`src/rtl/seg7_scan_decoder.sv`:
```
// ----------------------------------------------------------------------------
// seg7_scan_decoder
//
// Recovers a two-digit decimal number (0..99) from a multiplexed 7-segment
// display bus. The display driver alternates between the units digit and the
// tens digit. A decoded value is only published after MATCH_FRAMES identical
// consecutive frames, so glitches while the display is updating are filtered
// out.
//
// Parameters
//   MATCH_FRAMES  consecutive identical frames needed before value_o updates (1..15)
//   TIMEOUT       cycles without a completed frame before stale_o asserts (2..65535)
//
// Ports
//   clk_i          clock, all state changes on the rising edge
//   rst_ni         asynchronous active-low reset
//   seg_i[6:0]     segment lines, active-high, bit0 = a ... bit6 = g
//   led_select_i   2'b10 = units digit on seg_i, 2'b01 = tens digit on seg_i
//   value_o[6:0]   last confirmed number, held between loads
//   valid_o        one-cycle pulse whenever value_o is loaded
//   locked_o       a confirmed value is held and the input stream is healthy
//   seg_err_o      one-cycle pulse per cycle with an illegal select or pattern
//   stale_o        no complete frame has arrived within TIMEOUT cycles
// ----------------------------------------------------------------------------
module seg7_scan_decoder #(
    parameter int unsigned MATCH_FRAMES = 2,
    parameter int unsigned TIMEOUT      = 255
) (
    input  logic       clk_i,
    input  logic       rst_ni,
    input  logic [6:0] seg_i,
    input  logic [1:0] led_select_i,
    output logic [6:0] value_o,
    output logic       valid_o,
    output logic       locked_o,
    output logic       seg_err_o,
    output logic       stale_o
);

    localparam logic [0:0] S_UNITS = 1'b0;
    localparam logic [0:0] S_TENS  = 1'b1;

    localparam int unsigned   TW      = (TIMEOUT < 2) ? 1 : $clog2(TIMEOUT + 1);
    localparam logic [TW-1:0] TMO_MAX = TW'(TIMEOUT);
    localparam logic [3:0]    MATCH_N = 4'(MATCH_FRAMES);

    // Segment codes, digit 0 in the least significant slot.
    localparam logic [69:0] SEG_TABLE = {
        7'h6F, 7'h7F, 7'h07, 7'h7D, 7'h6D,
        7'h66, 7'h4F, 7'h5B, 7'h06, 7'h3F
    };

    // ------------------------------------------------------------------
    // State
    // ------------------------------------------------------------------
    logic [6:0]    seg_q;
    logic [1:0]    sel_q;
    logic          primed_q,  primed_d;
    logic [0:0]    state_q,   state_d;
    logic [3:0]    units_q,   units_d;
    logic [6:0]    cand_q,    cand_d;
    logic [3:0]    match_q,   match_d;
    logic [TW-1:0] tmo_q,     tmo_d;
    logic [6:0]    value_q,   value_d;
    logic          valid_q,   valid_d;
    logic          locked_q,  locked_d;
    logic          seg_err_q, seg_err_d;
    logic          stale_q,   stale_d;

    // ------------------------------------------------------------------
    // Pattern decode of the registered segment copy
    // ------------------------------------------------------------------
    logic [9:0] digit_hit;
    logic       digit_legal;
    logic [3:0] digit_val;

    genvar gi;
    generate
        for (gi = 0; gi < 10; gi++) begin : g_digit_match
            assign digit_hit[gi] = (seg_q == SEG_TABLE[gi*7 +: 7]);
        end
    endgenerate

    always_comb begin
        digit_legal = |digit_hit;
        digit_val   = 4'd0;
        for (int i = 0; i < 10; i++) begin
            if (digit_hit[i]) begin
                digit_val = 4'(i);
            end
        end
    end

    // ------------------------------------------------------------------
    // Frame assembly, match filter and timeout
    // ------------------------------------------------------------------
    logic       sel_units;
    logic       sel_tens;
    logic       err;
    logic       frame_done;
    logic [6:0] frame_val;

    assign sel_units = (sel_q == 2'b10);
    assign sel_tens  = (sel_q == 2'b01);

    // primed_q masks the first cycle after reset, where sel_q still holds
    // its 2'b00 reset value rather than anything sampled from the pins.
    assign err        = primed_q & (~(sel_units | sel_tens) | ~digit_legal);
    assign frame_done = primed_q & ~err & (state_q == S_TENS) & sel_tens;
    assign frame_val  = ({3'b000, digit_val} * 7'd10) + {3'b000, units_q};

    always_comb begin
        primed_d  = 1'b1;
        state_d   = state_q;
        units_d   = units_q;
        cand_d    = cand_q;
        match_d   = match_q;
        value_d   = value_q;
        valid_d   = 1'b0;
        locked_d  = locked_q;
        seg_err_d = 1'b0;
        stale_d   = stale_q;
        tmo_d     = (tmo_q == TMO_MAX) ? tmo_q : tmo_q + 1'b1;

        if (err) begin
            // Error takes priority over everything; partial frame dropped.
            seg_err_d = 1'b1;
            state_d   = S_UNITS;
            match_d   = 4'd0;
            locked_d  = 1'b0;
        end else if (primed_q) begin
            if (sel_units) begin
                units_d = digit_val;
                state_d = S_TENS;
            end else if (frame_done) begin
                state_d = S_UNITS;
                tmo_d   = '0;
                stale_d = 1'b0;
                if ((frame_val == cand_q) && (match_q != 4'd0)) begin
                    match_d = (match_q == 4'd15) ? match_q : match_q + 4'd1;
                end else begin
                    cand_d  = frame_val;
                    match_d = 4'd1;
                end
                // Publish only on the crossing, not on every later repeat.
                if ((match_q < MATCH_N) && (match_d == MATCH_N)) begin
                    value_d  = cand_d;
                    valid_d  = 1'b1;
                    locked_d = 1'b1;
                end
            end
            // A tens digit seen in S_UNITS has no units to pair with: ignored.
        end

        if (!frame_done && (tmo_d == TMO_MAX)) begin
            stale_d  = 1'b1;
            locked_d = 1'b0;
        end
    end

    always_ff @(posedge clk_i or negedge rst_ni) begin
        if (!rst_ni) begin
            seg_q     <= 7'd0;
            sel_q     <= 2'b00;
            primed_q  <= 1'b0;
            state_q   <= S_UNITS;
            units_q   <= 4'd0;
            cand_q    <= 7'd0;
            match_q   <= 4'd0;
            tmo_q     <= '0;
            value_q   <= 7'd0;
            valid_q   <= 1'b0;
            locked_q  <= 1'b0;
            seg_err_q <= 1'b0;
            stale_q   <= 1'b0;
        end else begin
            seg_q     <= seg_i;
            sel_q     <= led_select_i;
            primed_q  <= primed_d;
            state_q   <= state_d;
            units_q   <= units_d;
            cand_q    <= cand_d;
            match_q   <= match_d;
            tmo_q     <= tmo_d;
            value_q   <= value_d;
            valid_q   <= valid_d;
            locked_q  <= locked_d;
            seg_err_q <= seg_err_d;
            stale_q   <= stale_d;
        end
    end

    assign value_o   = value_q;
    assign valid_o   = valid_q;
    assign locked_o  = locked_q;
    assign seg_err_o = seg_err_q;
    assign stale_o   = stale_q;

endmodule

```
`config.mk`:
```
export PLATFORM = ihp-sg13g2
export DESIGN_NAME = seg7_scan_decoder
export DESIGN_NICKNAME = d
export VERILOG_FILES = /design/src/rtl/seg7_scan_decoder.sv
export SDC_FILE = /design/constraint.sdc
export NUM_CORES = 1
export LEC_CHECK = 0
export BUFFER_PORTS_ARGS = -buffer_cell sg13g2_buf_2
export CORE_UTILIZATION = 31
export CTS_CLUSTER_DIAMETER = 120
export DETAILED_ROUTE_END_ITERATION = 16
export PLACE_DENSITY = 0.48
export SLEW_MARGIN = 20
export SYNTH_ARGS = -nofsm -noshare
export SYNTH_HDL_FRONTEND = slang
export SYNTH_SLANG_ARGS = --single-unit
```
`constraint.sdc`:
```
create_clock -name clk_i -period 1.94 [get_ports clk_i]
set_input_delay 0.194 -clock clk_i [delete_from_list [all_inputs] [get_ports clk_i]]
set_output_delay 0.194 -clock clk_i [all_outputs]
set_load 0.005 [all_outputs]
```
==> flow_summary.json, run 1 <==
{
  "status": "finished, violations left",
  "violations": "negative setup slack",
  "grt_max_degree": 9,
  "fin_worst_skew_ns": 0.007498,
  "cpMaxStageDelayCell": "o21ai_1",
  "cpLargestDelayFamily": "compound AO/OA/AOI/OAI gates",
  "cp_common_cell": "or3_1",
  "drt-total-wl_mm": 7.298,
  "max-cap-violations": 0,
  "antenna_found_initial": 0,
  "final_util_pct": 38.70,
  "htree_num_levels": 3,
  "maxSlewHeadroom_pct": 83.52,
  "io_pins": 22,
  "worst_pin_slew_ns": 0.4132,
  "final_max_slew_viol_count": 0,
  "fp.dieArea_um2": 23540,
  "taps": 0,
  "fp.coreArea_um2": 13390,
  "yosys_warnings": 1,
  "cts_buffers": 9,
  "drtIter0Drc": 95,
  "required_ns": 2.06,
  "grt_overflow_total": 0,
  "synth_nets": 256,
  "yosysSeqAreaShare_pct": 50.71,
  "fmax_ghz": 0.5150,
  "dr.pass1.iters": 4,
  "die-height_um": 153.4,
  "portBuffers": 21,
  "finalCritPeriodShare_pct": 100.1,
  "period_needed_ns": 1.942,
  "hold_buffers": 0,
  "path_cells": "or3_1 > buf_2 > or3_1 > a22oi_1 > o21ai_1 > a21oi_2 > or4_1 > a221oi_1 > and4_1 > buf_8 > mux2_1",
  "clk_latency_ns": 0.23,
  "setup_viol_count_final": 6,
  "rows": 30,
  "wire_per_inst_um": 22.12,
  "gp_congestion": 0.4550,
  "route.detailed.vias_per_inst": 5.936,
  "grt_first_pass_wirelength_mm": 11.86,
  "finalHoldViolations": 0,
  "ant_nets": 0,
  "dp_hpwl_mm": 5.500,
  "clkTransAtPathRegs_ns": 0.05,
  "setup_slack_ns": -0.001865,
  "hold_class": "input port to flip-flop",
  "leakage_nw": 531.7,
  "die_w_um": 153.4,
  "start_util_pct": 32.47,
  "cts_root_buf": "buf_4",
  "peakVddDrop_mv": 3.754,
  "final_nets": 336,
  "dp_slack_ns": -0.08972,
  "drv_fanout": 0,
  "area_growth_pct": 19.20,
  "crit_path_start_kind": "flip-flop",
  "path_class": "flip-flop to flip-flop",
  "critPathMaxFanout": 6,
  "critPathMaxStageDelay_ns": 0.27,
  "synth_ff_type": "dfrbpq_1",
  "syn_area_um2": 4347,
  "cts_tree": "done",
  "synthCells": 245,
  "synth.distinct_cells": 32,
  "drcViolationCount": 0,
  "vias": 1959,
  "grt_pass1_vias": 2018,
  "synth_seq_cells": 45,
  "grt_usage_pct": 4.422,
  "drive_gt1_share_pct": 20.91,
  "syn_avg_cell_area_um2": 17.74,
  "antenna_cells": 0,
  "rsz0062_at_grt": "true",
  "powerDensity_nw_per_um2": 368.5,
  "arrival_ns": 2.06,
  "clock-sinks": 45,
  "endpoint_kind": "flip-flop",
  "crit_buf_inv": 2,
  "cts_buffer_depth": 2
}
## logic make-up (layout without fill, tap and decap cells)
group | after synthesis | in the layout | synth area share (%)
xor+xnor | 15 | 15 | 5.009
buf+inv | 30 | 115 | 5.259
flops | 45 | 45 | 50.71
simple gates | 86 | 86 | 19.49
compound gates | 50 | 50 | 11.81
other cells | 1 | 1 | 0.1670
mux | 18 | 18 | 7.555
## path summary, 6_finish.rpt
kind	cells after the start	start	slack, ns	end
worst min register to register	2	stale_o	0.29	stale_o
max in group asynchronous	3	rst_ni	1.26	cand_q[5]
worst min-delay path	1	led_select_i[1]	0.05	sel_q[1]
worst max register to register	11	seg_q[5]	-0.002	value_o[2]
min in group asynchronous	1	rst_ni	0.19	sel_q[1]
worst max-delay path	11	seg_q[5]	-0.002	value_o[2]
## routing by layer
layer / wire (um) / track usage (%) / vias to the layer above
Metal5: 0 / 0 / -
Metal3: 3374 / 7.272 / 21
Metal1: - / - / 1067
Metal2: 3861 / 10.82 / 871
Metal4: 62 / 0 / 0
## layout make-up
type	instances	area (um^2)
Tie cell	1	7.258
Sequential cell	45	2215
Fill cell	866	8208
Inverter	19	103.4
Clock inverter	3	16.33
Clock buffer	13	159.7
Multi-Input combinational cell	169	1958
Timing Repair Buffer	80	722.1
## synthesized netlist by cell type (all sizes together), types with 3 or more instances
cell type / number / share of area [%]
xnor2: 11 / 3.7
nor2b: 4 / 0.83
nor2: 7 / 1.2
mux2: 18 / 7.6
nand3: 10 / 2.1
nor4: 3 / 0.75
and4: 3 / 1.0
dfrbpq: 45 / 51
a21oi: 18 / 4.0
a22oi: 6 / 1.5
inv: 19 / 2.4
or3: 6 / 1.8
nand2: 10 / 1.7
nand3b: 6 / 1.8
xor2: 4 / 1.3
a21o: 3 / 0.88
o21ai: 18 / 3.8
nor3: 8 / 1.7
nand4: 9 / 2.3
a221oi: 5 / 1.7
buf: 11 / 2.9
and3: 3 / 0.88
and2: 7 / 1.5
nand2b: 6 / 1.3
or2: 3 / 0.63
## flip-flops by register name, indices dropped and copies added, names as in the netlist
signal and flops:
seg_err_o 1, state_q 1, match_q 4, value_o 7, seg_q 7, sel_q 2, cand_q 7, valid_o 1
locked_o 1, units_q 4, stale_o 1, primed_q 1, tmo_q 8
## power breakdown
| group | total, mW | internal [mW] | switching [mW] |
|---|---|---|---|
| logic | 0.133 | 0.0666 | 0.0669 |
| clock network | 0.417 | 0.198 | 0.218 |
| registers | 1.36 | 1.32 | 0.0347 |
## cells in the final DEF (no fill, tap or decap), types with 4 or more instances in the layout
master / synthesis / routed
a21oi_1: 16 / 14
nand3_1: 10 / 10
nor3_1: 8 / 7
buf_4: 1 / 13
inv_1: 19 / 22
nand3b_1: 6 / 6
a221oi_1: 5 / 5
nand2b_1: 6 / 6
buf_1: 5 / 42
mux2_1: 17 / 17
xnor2_1: 11 / 11
buf_2: 3 / 35
o21ai_1: 18 / 18
and2_1: 7 / 7
nand2_1: 10 / 9
a22oi_1: 6 / 6
nor2_1: 7 / 6
xor2_1: 4 / 4
a21oi_2: 2 / 4
dfrbpq_1: 45 / 39
nand4_1: 9 / 9
dfrbpq_2: 0 / 6
or3_1: 6 / 6
## through the flow
| stage | cells | power (mW) | hold WS (ns) | instance area, um^2 | TNS [ns] |
|---|---|---|---|---|---|
| after floorplan | 245 | 1.445 | 0.2261 | 4355 | 0 |
| after global routing | 330 | 1.988 | 0.01063 | 5182 | -1.628 |
| after detailed placement | 299 | 1.497 | 0.2806 | 4788 | -0.4661 |
| after CTS | 324 | 1.919 | 0.03432 | 5071 | 0 |
| after global placement | 299 | 1.496 | 0.2812 | 4788 | -0.4640 |
| final | 330 | 1.910 | 0.04530 | 5182 | -0.006919 |
## what timing repair did
action | in CTS | in global routing
endpoints found under the setup margin | 13 | 13
setup buffers | 9 | 8
pin swaps | 9 | 29
resized for setup | 10 | 10
(Power assumes the default switching activity.)
==> run 2, diff against run 1 <==
- SKIP_CTS_REPAIR_TIMING: unset -> 1
==> flow_summary.json, run 2 (synthesized netlist as in run 1, its figures left out) <==
{
  "die-height_um": 153.4,
  "area_growth_pct": 18.86,
  "drcViolationCount": 0,
  "arrival_ns": 2.06,
  "grt_overflow_total": 0,
  "required_ns": 2.06,
  "mostFrequentLayoutCells": "buf_1 (40), dfrbpq_1 (39), buf_2 (35)",
  "grt_first_pass_wirelength_mm": 11.72,
  "io_pins": 22,
  "grt_pass1_vias": 1989,
  "clkTransAtPathRegs_ns": 0.05,
  "peakVddDrop_mv": 3.719,
  "endpoint_kind": "flip-flop",
  "gp_congestion": 0.4550,
  "powerDensity_nw_per_um2": 369.2,
  "fmax_ghz": 0.5153,
  "period_needed_ns": 1.941,
  "finalCritPeriodShare_pct": 100.0,
  "hold_class": "input port to flip-flop",
  "critPathMaxStageDelay_ns": 0.20,
  "final_max_slew_viol_count": 0,
  "cpLargestDelayFamily": "buffers and inverters",
  "setup_viol_count_final": 1,
  "multi_input_area_um2": 1952,
  "portBuffers": 21,
  "path_cells": "or3_1 > buf_2 > or3_1 > a22oi_1 > buf_1 > o21ai_1 > xnor2_1 > mux2_1 > a221oi_1 > buf_2 > nand4_1 > buf_2 > mux2_1",
  "layout_commonest_cell": "buf_1",
  "cts_root_buf": "buf_4",
  "drtIter0Drc": 114,
  "vias": 1947,
  "wire_per_inst_um": 22.20,
  "dr.pass1.iters": 4,
  "rows": 30,
  "tns_ns": -0.0005715,
  "post_dp_cell_area_um2": 4788,
  "start_util_pct": 32.47,
  "crit_path_start_kind": "flip-flop",
  "antenna_found_initial": 0,
  "setup_slack_ns": -0.0005715,
  "largest-register": "tmo_q",
  "cts_buffer_depth": 2,
  "fp.dieArea_um2": 23540,
  "fp.coreArea_um2": 13390,
  "grt_usage_pct": 4.376,
  "htree_num_levels": 3,
  "die_w_um": 153.4,
  "drv_fanout": 0,
  "finalHoldViolations": 0,
  "taps": 0,
  "cts_buffers": 9,
  "metal2Wirelength_mm": 3.904,
  "fin_worst_skew_ns": 0.006313,
  "cp_common_cell": "buf_2",
  "fill_cells": 862,
  "clock-sinks": 45,
  "final_util_pct": 38.59,
  "wl_metal3_mm": 3.359,
  "dp_hpwl_mm": 5.500,
  "wl_metal4_um": 41,
  "clk_latency_ns": 0.23,
  "violations": "negative setup slack",
  "rsz0062_at_grt": "true",
  "crit_buf_inv": 4,
  "cpMaxStageDelayCell": "dfrbpq_2",
  "final-seq-area_um2": 2215,
  "grt_max_degree": 9,
  "max-cap-violations": 0,
  "path_class": "flip-flop to flip-flop",
  "antenna_cells": 0,
  "layout.cells.non_filler": 329,
  "critPathMaxFanout": 4,
  "status": "finished, violations left",
  "ant_nets": 0,
  "fin_area_um2": 5167,
  "leakage_nw": 532.8,
  "drt-total-wl_mm": 7.305,
  "route.detailed.vias_per_inst": 5.918,
  "largest_reg_flops": 8,
  "dp_slack_ns": -0.08972,
  "drive_gt1_share_pct": 20.97,
  "whs_ns": 0.04494,
  "p_total_mw": 1.908,
  "maxSlewHeadroom_pct": 83.56,
  "final_nets": 335,
  "worst_pin_slew_ns": 0.4123,
  "placed_cells": 299,
  "cts_tree": "done"
}
## run 2: metal layers
layer / track usage [%] / part of all wire (%)
Metal2: 10.61 / 53
Metal3: 7.272 / 46
Metal4: 0 / 0.56
Metal5: 0 / 0
## run 2: worst register-to-register path, stage by stage (launching register included)
cell and delay [ns]:
dfrbpq_2 0.20, or3_1 0.17, buf_2 0.10, or3_1 0.14, a22oi_1 0.14, buf_1 0.11, o21ai_1 0.07, xnor2_1 0.13
mux2_1 0.20, a221oi_1 0.11, buf_2 0.13, nand4_1 0.10, buf_2 0.11, mux2_1 0.13
## run 2: where the power goes
group          total (mW)  internal [mW]  switching [mW]
logic               0.134         0.0665          0.0671
clock network       0.415          0.198           0.217
registers            1.36           1.32          0.0346
total                1.91           1.59           0.318
## run 2: final timing paths
kind	startpoint	endpoint	slack [ns]	cells past startpoint
setup / recovery	seg_q[6]	value_o[0]	-0.0006	13
hold / removal	seg_i[2]	seg_q[2]	0.04	1
setup reg to reg	seg_q[6]	value_o[0]	-0.0006	13
hold reg to reg	stale_o	stale_o	0.29	2
max in group asynchronous	rst_ni	cand_q[5]	1.27	3
min in group asynchronous	rst_ni	sel_q[1]	0.19	1
## run 2: final cells by class
type,count,share of cell area [%]
Clock buffer,13,3.090
Clock inverter,3,0.3160
Inverter,19,2.001
Multi-Input combinational cell,169,37.78
Sequential cell,45,42.87
Tie cell,1,0.1404
Timing Repair Buffer,79,13.80
==> run 3, diff against run 2 <==
- CORE_UTILIZATION: 31 -> 53
- MAX_ROUTING_LAYER: unset -> Metal4
- PLACE_DENSITY: 0.48 -> 0.76
- RECOVER_POWER: unset -> 100
==> flow_summary.json, run 3 (synthesized netlist as in run 1, its figures left out) <==
{
  "crit_path_start_kind": "flip-flop",
  "r2r_setup_slack_ns": -0.01,
  "max-cap-violations": 0,
  "cts_buffers": 9,
  "dp_hpwl_mm": 5.140,
  "drive_gt1_share_pct": 13.12,
  "critPathCapture": "locked_o",
  "clk_latency_ns": 0.22,
  "maxSlewHeadroom_pct": 89.87,
  "whs_path_depth": 1,
  "largest-register": "tmo_q",
  "grt_usage_pct": 8.746,
  "drcViolationCount": 0,
  "hold_class": "input port to flip-flop",
  "die-height_um": 125.6,
  "fmax_ghz": 0.5117,
  "route.detailed.vias_per_inst": 5.945,
  "endpoint_kind": "flip-flop",
  "wire_per_inst_um": 20.34,
  "r2r_start": "seg_q[4]",
  "die_w_um": 125.6,
  "peakVddDrop_mv": 3.031,
  "dr.pass1.iters": 4,
  "fin_worst_skew_ns": 0.005725,
  "powerDensity_nw_per_um2": 364.1,
  "fp.dieArea_um2": 15770,
  "cts_tree": "done",
  "antenna_cells": 0,
  "antenna_found_initial": 0,
  "drt-total-wl_mm": 6.976,
  "start_util_pct": 55.41,
  "rows": 23,
  "grt_pass1_vias": 2079,
  "grt_max_degree": 9,
  "path_depth": 12,
  "setup_viol_count_final": 3,
  "crit_buf_inv": 3,
  "area_growth_pct": 19.32,
  "multi_input_area_um2": 1961,
  "grt_overflow_total": 0,
  "io_pins": 22,
  "clkTransAtPathRegs_ns": 0.05,
  "portBuffers": 21,
  "reg2reg_depth": 12,
  "cts_root_buf": "buf_4",
  "finalHoldViolations": 0,
  "clock-sinks": 45,
  "leakage_nw": 193.9,
  "whs_ns": 0.05198,
  "finalCritPeriodShare_pct": 100.7,
  "crit_start": "seg_q[4]",
  "path_cells": "nand3b_1 > buf_1 > nor3_1 > a221oi_1 > a21oi_1 > xnor2_1 > or4_1 > a221oi_1 > buf_2 > nand4_1 > buf_1 > a21oi_1",
  "fill_cells": 381,
  "vias": 2039,
  "timing.rr.end": "locked_o",
  "layout_commonest_cell": "buf_1",
  "fin_area_um2": 5187,
  "arrival_ns": 2.06,
  "cts_buffer_depth": 2,
  "htree_num_levels": 3,
  "period_needed_ns": 1.954,
  "cpLargestDelayFamily": "simple AND/OR/NAND/NOR gates",
  "gp_congestion": 0.5783,
  "final_nets": 349,
  "path_class": "flip-flop to flip-flop",
  "fp.coreArea_um2": 7845,
  "cpMaxStageDelayCell": "nor3_1",
  "p_total_mw": 1.889,
  "rsz0062_at_grt": "true",
  "grt_first_pass_wirelength_mm": 11.38,
  "worst_pin_slew_ns": 0.2540,
  "final_max_slew_viol_count": 0,
  "drtIter0Drc": 173,
  "mostFrequentLayoutCells": "buf_1 (77), dfrbpq_1 (40), inv_1 (22)",
  "dp_slack_ns": -0.06942,
  "violations": "negative setup slack",
  "drv_fanout": 0,
  "status": "finished, violations left",
  "critPathMaxFanout": 6,
  "final-seq-area_um2": 2214,
  "ant_nets": 0,
  "post_dp_cell_area_um2": 4832,
  "largest_reg_flops": 8,
  "critPathMaxStageDelay_ns": 0.20,
  "setup_slack_ns": -0.01430,
  "required_ns": 2.04,
  "taps": 0
}
## run 3: per-layer routing
metal | wire length, um | part of all wire [%] | GRT usage, %
Metal5 | 0 | 0 | -
Metal4 | 181 | 2.6 | 0.1207
Metal3 | 2932 | 42 | 9.800
Metal2 | 3862 | 55 | 15.97
## run 3: how the worst min path moves through the flow
stage / to / slack, ns / startpoint
after floorplan: seg_q[2] / 0.23 / seg_i[2]
after global placement: stale_o / 0.28 / stale_o
after detailed placement: seg_q[3] / 0.28 / seg_i[3]
after CTS: sel_q[0] / 0.04 / led_select_i[0]
after global routing: seg_q[3] / 0.03 / seg_i[3]
final: seg_q[3] / 0.05 / seg_i[3]
## run 3: power by group
part           total [mW]  switching (mW)  internal, mW
clock               0.397           0.199         0.198
sequential           1.36          0.0368          1.32
combinational       0.130          0.0677        0.0624
## run 3: metrics by stage
step                utilization (%)  TNS [ns]  cells
floorplan                         -         0    245
global placement              61.59  -0.06573    308
detailed placement            61.59  -0.09329    308
CTS                           63.83   -0.1433    324
global route                  66.12    -1.810    343
finish                        66.12  -0.02736    343
## run 3: cell type report
| cell class | count | share of cell area (%) |
|---|---|---|
| multi-input combinational | 169 | 37.81 |
| tie | 1 | 0.1399 |
| clock inverter | 3 | 0.3148 |
| sequential | 45 | 42.67 |
| clock buffer | 13 | 3.078 |
| inverter | 19 | 1.994 |
| timing repair buffer | 93 | 13.99 |
## run 3: worst reg2reg max path: cells and delay by family (launching register included)
family                 cells  stage delay, ns
AND/OR/NAND/NOR            4            0.70
buffers and inverters      3            0.37
XOR/XNOR                   1            0.09
AO/OA/AOI/OAI              4            0.49
flip-flops                 1            0.18
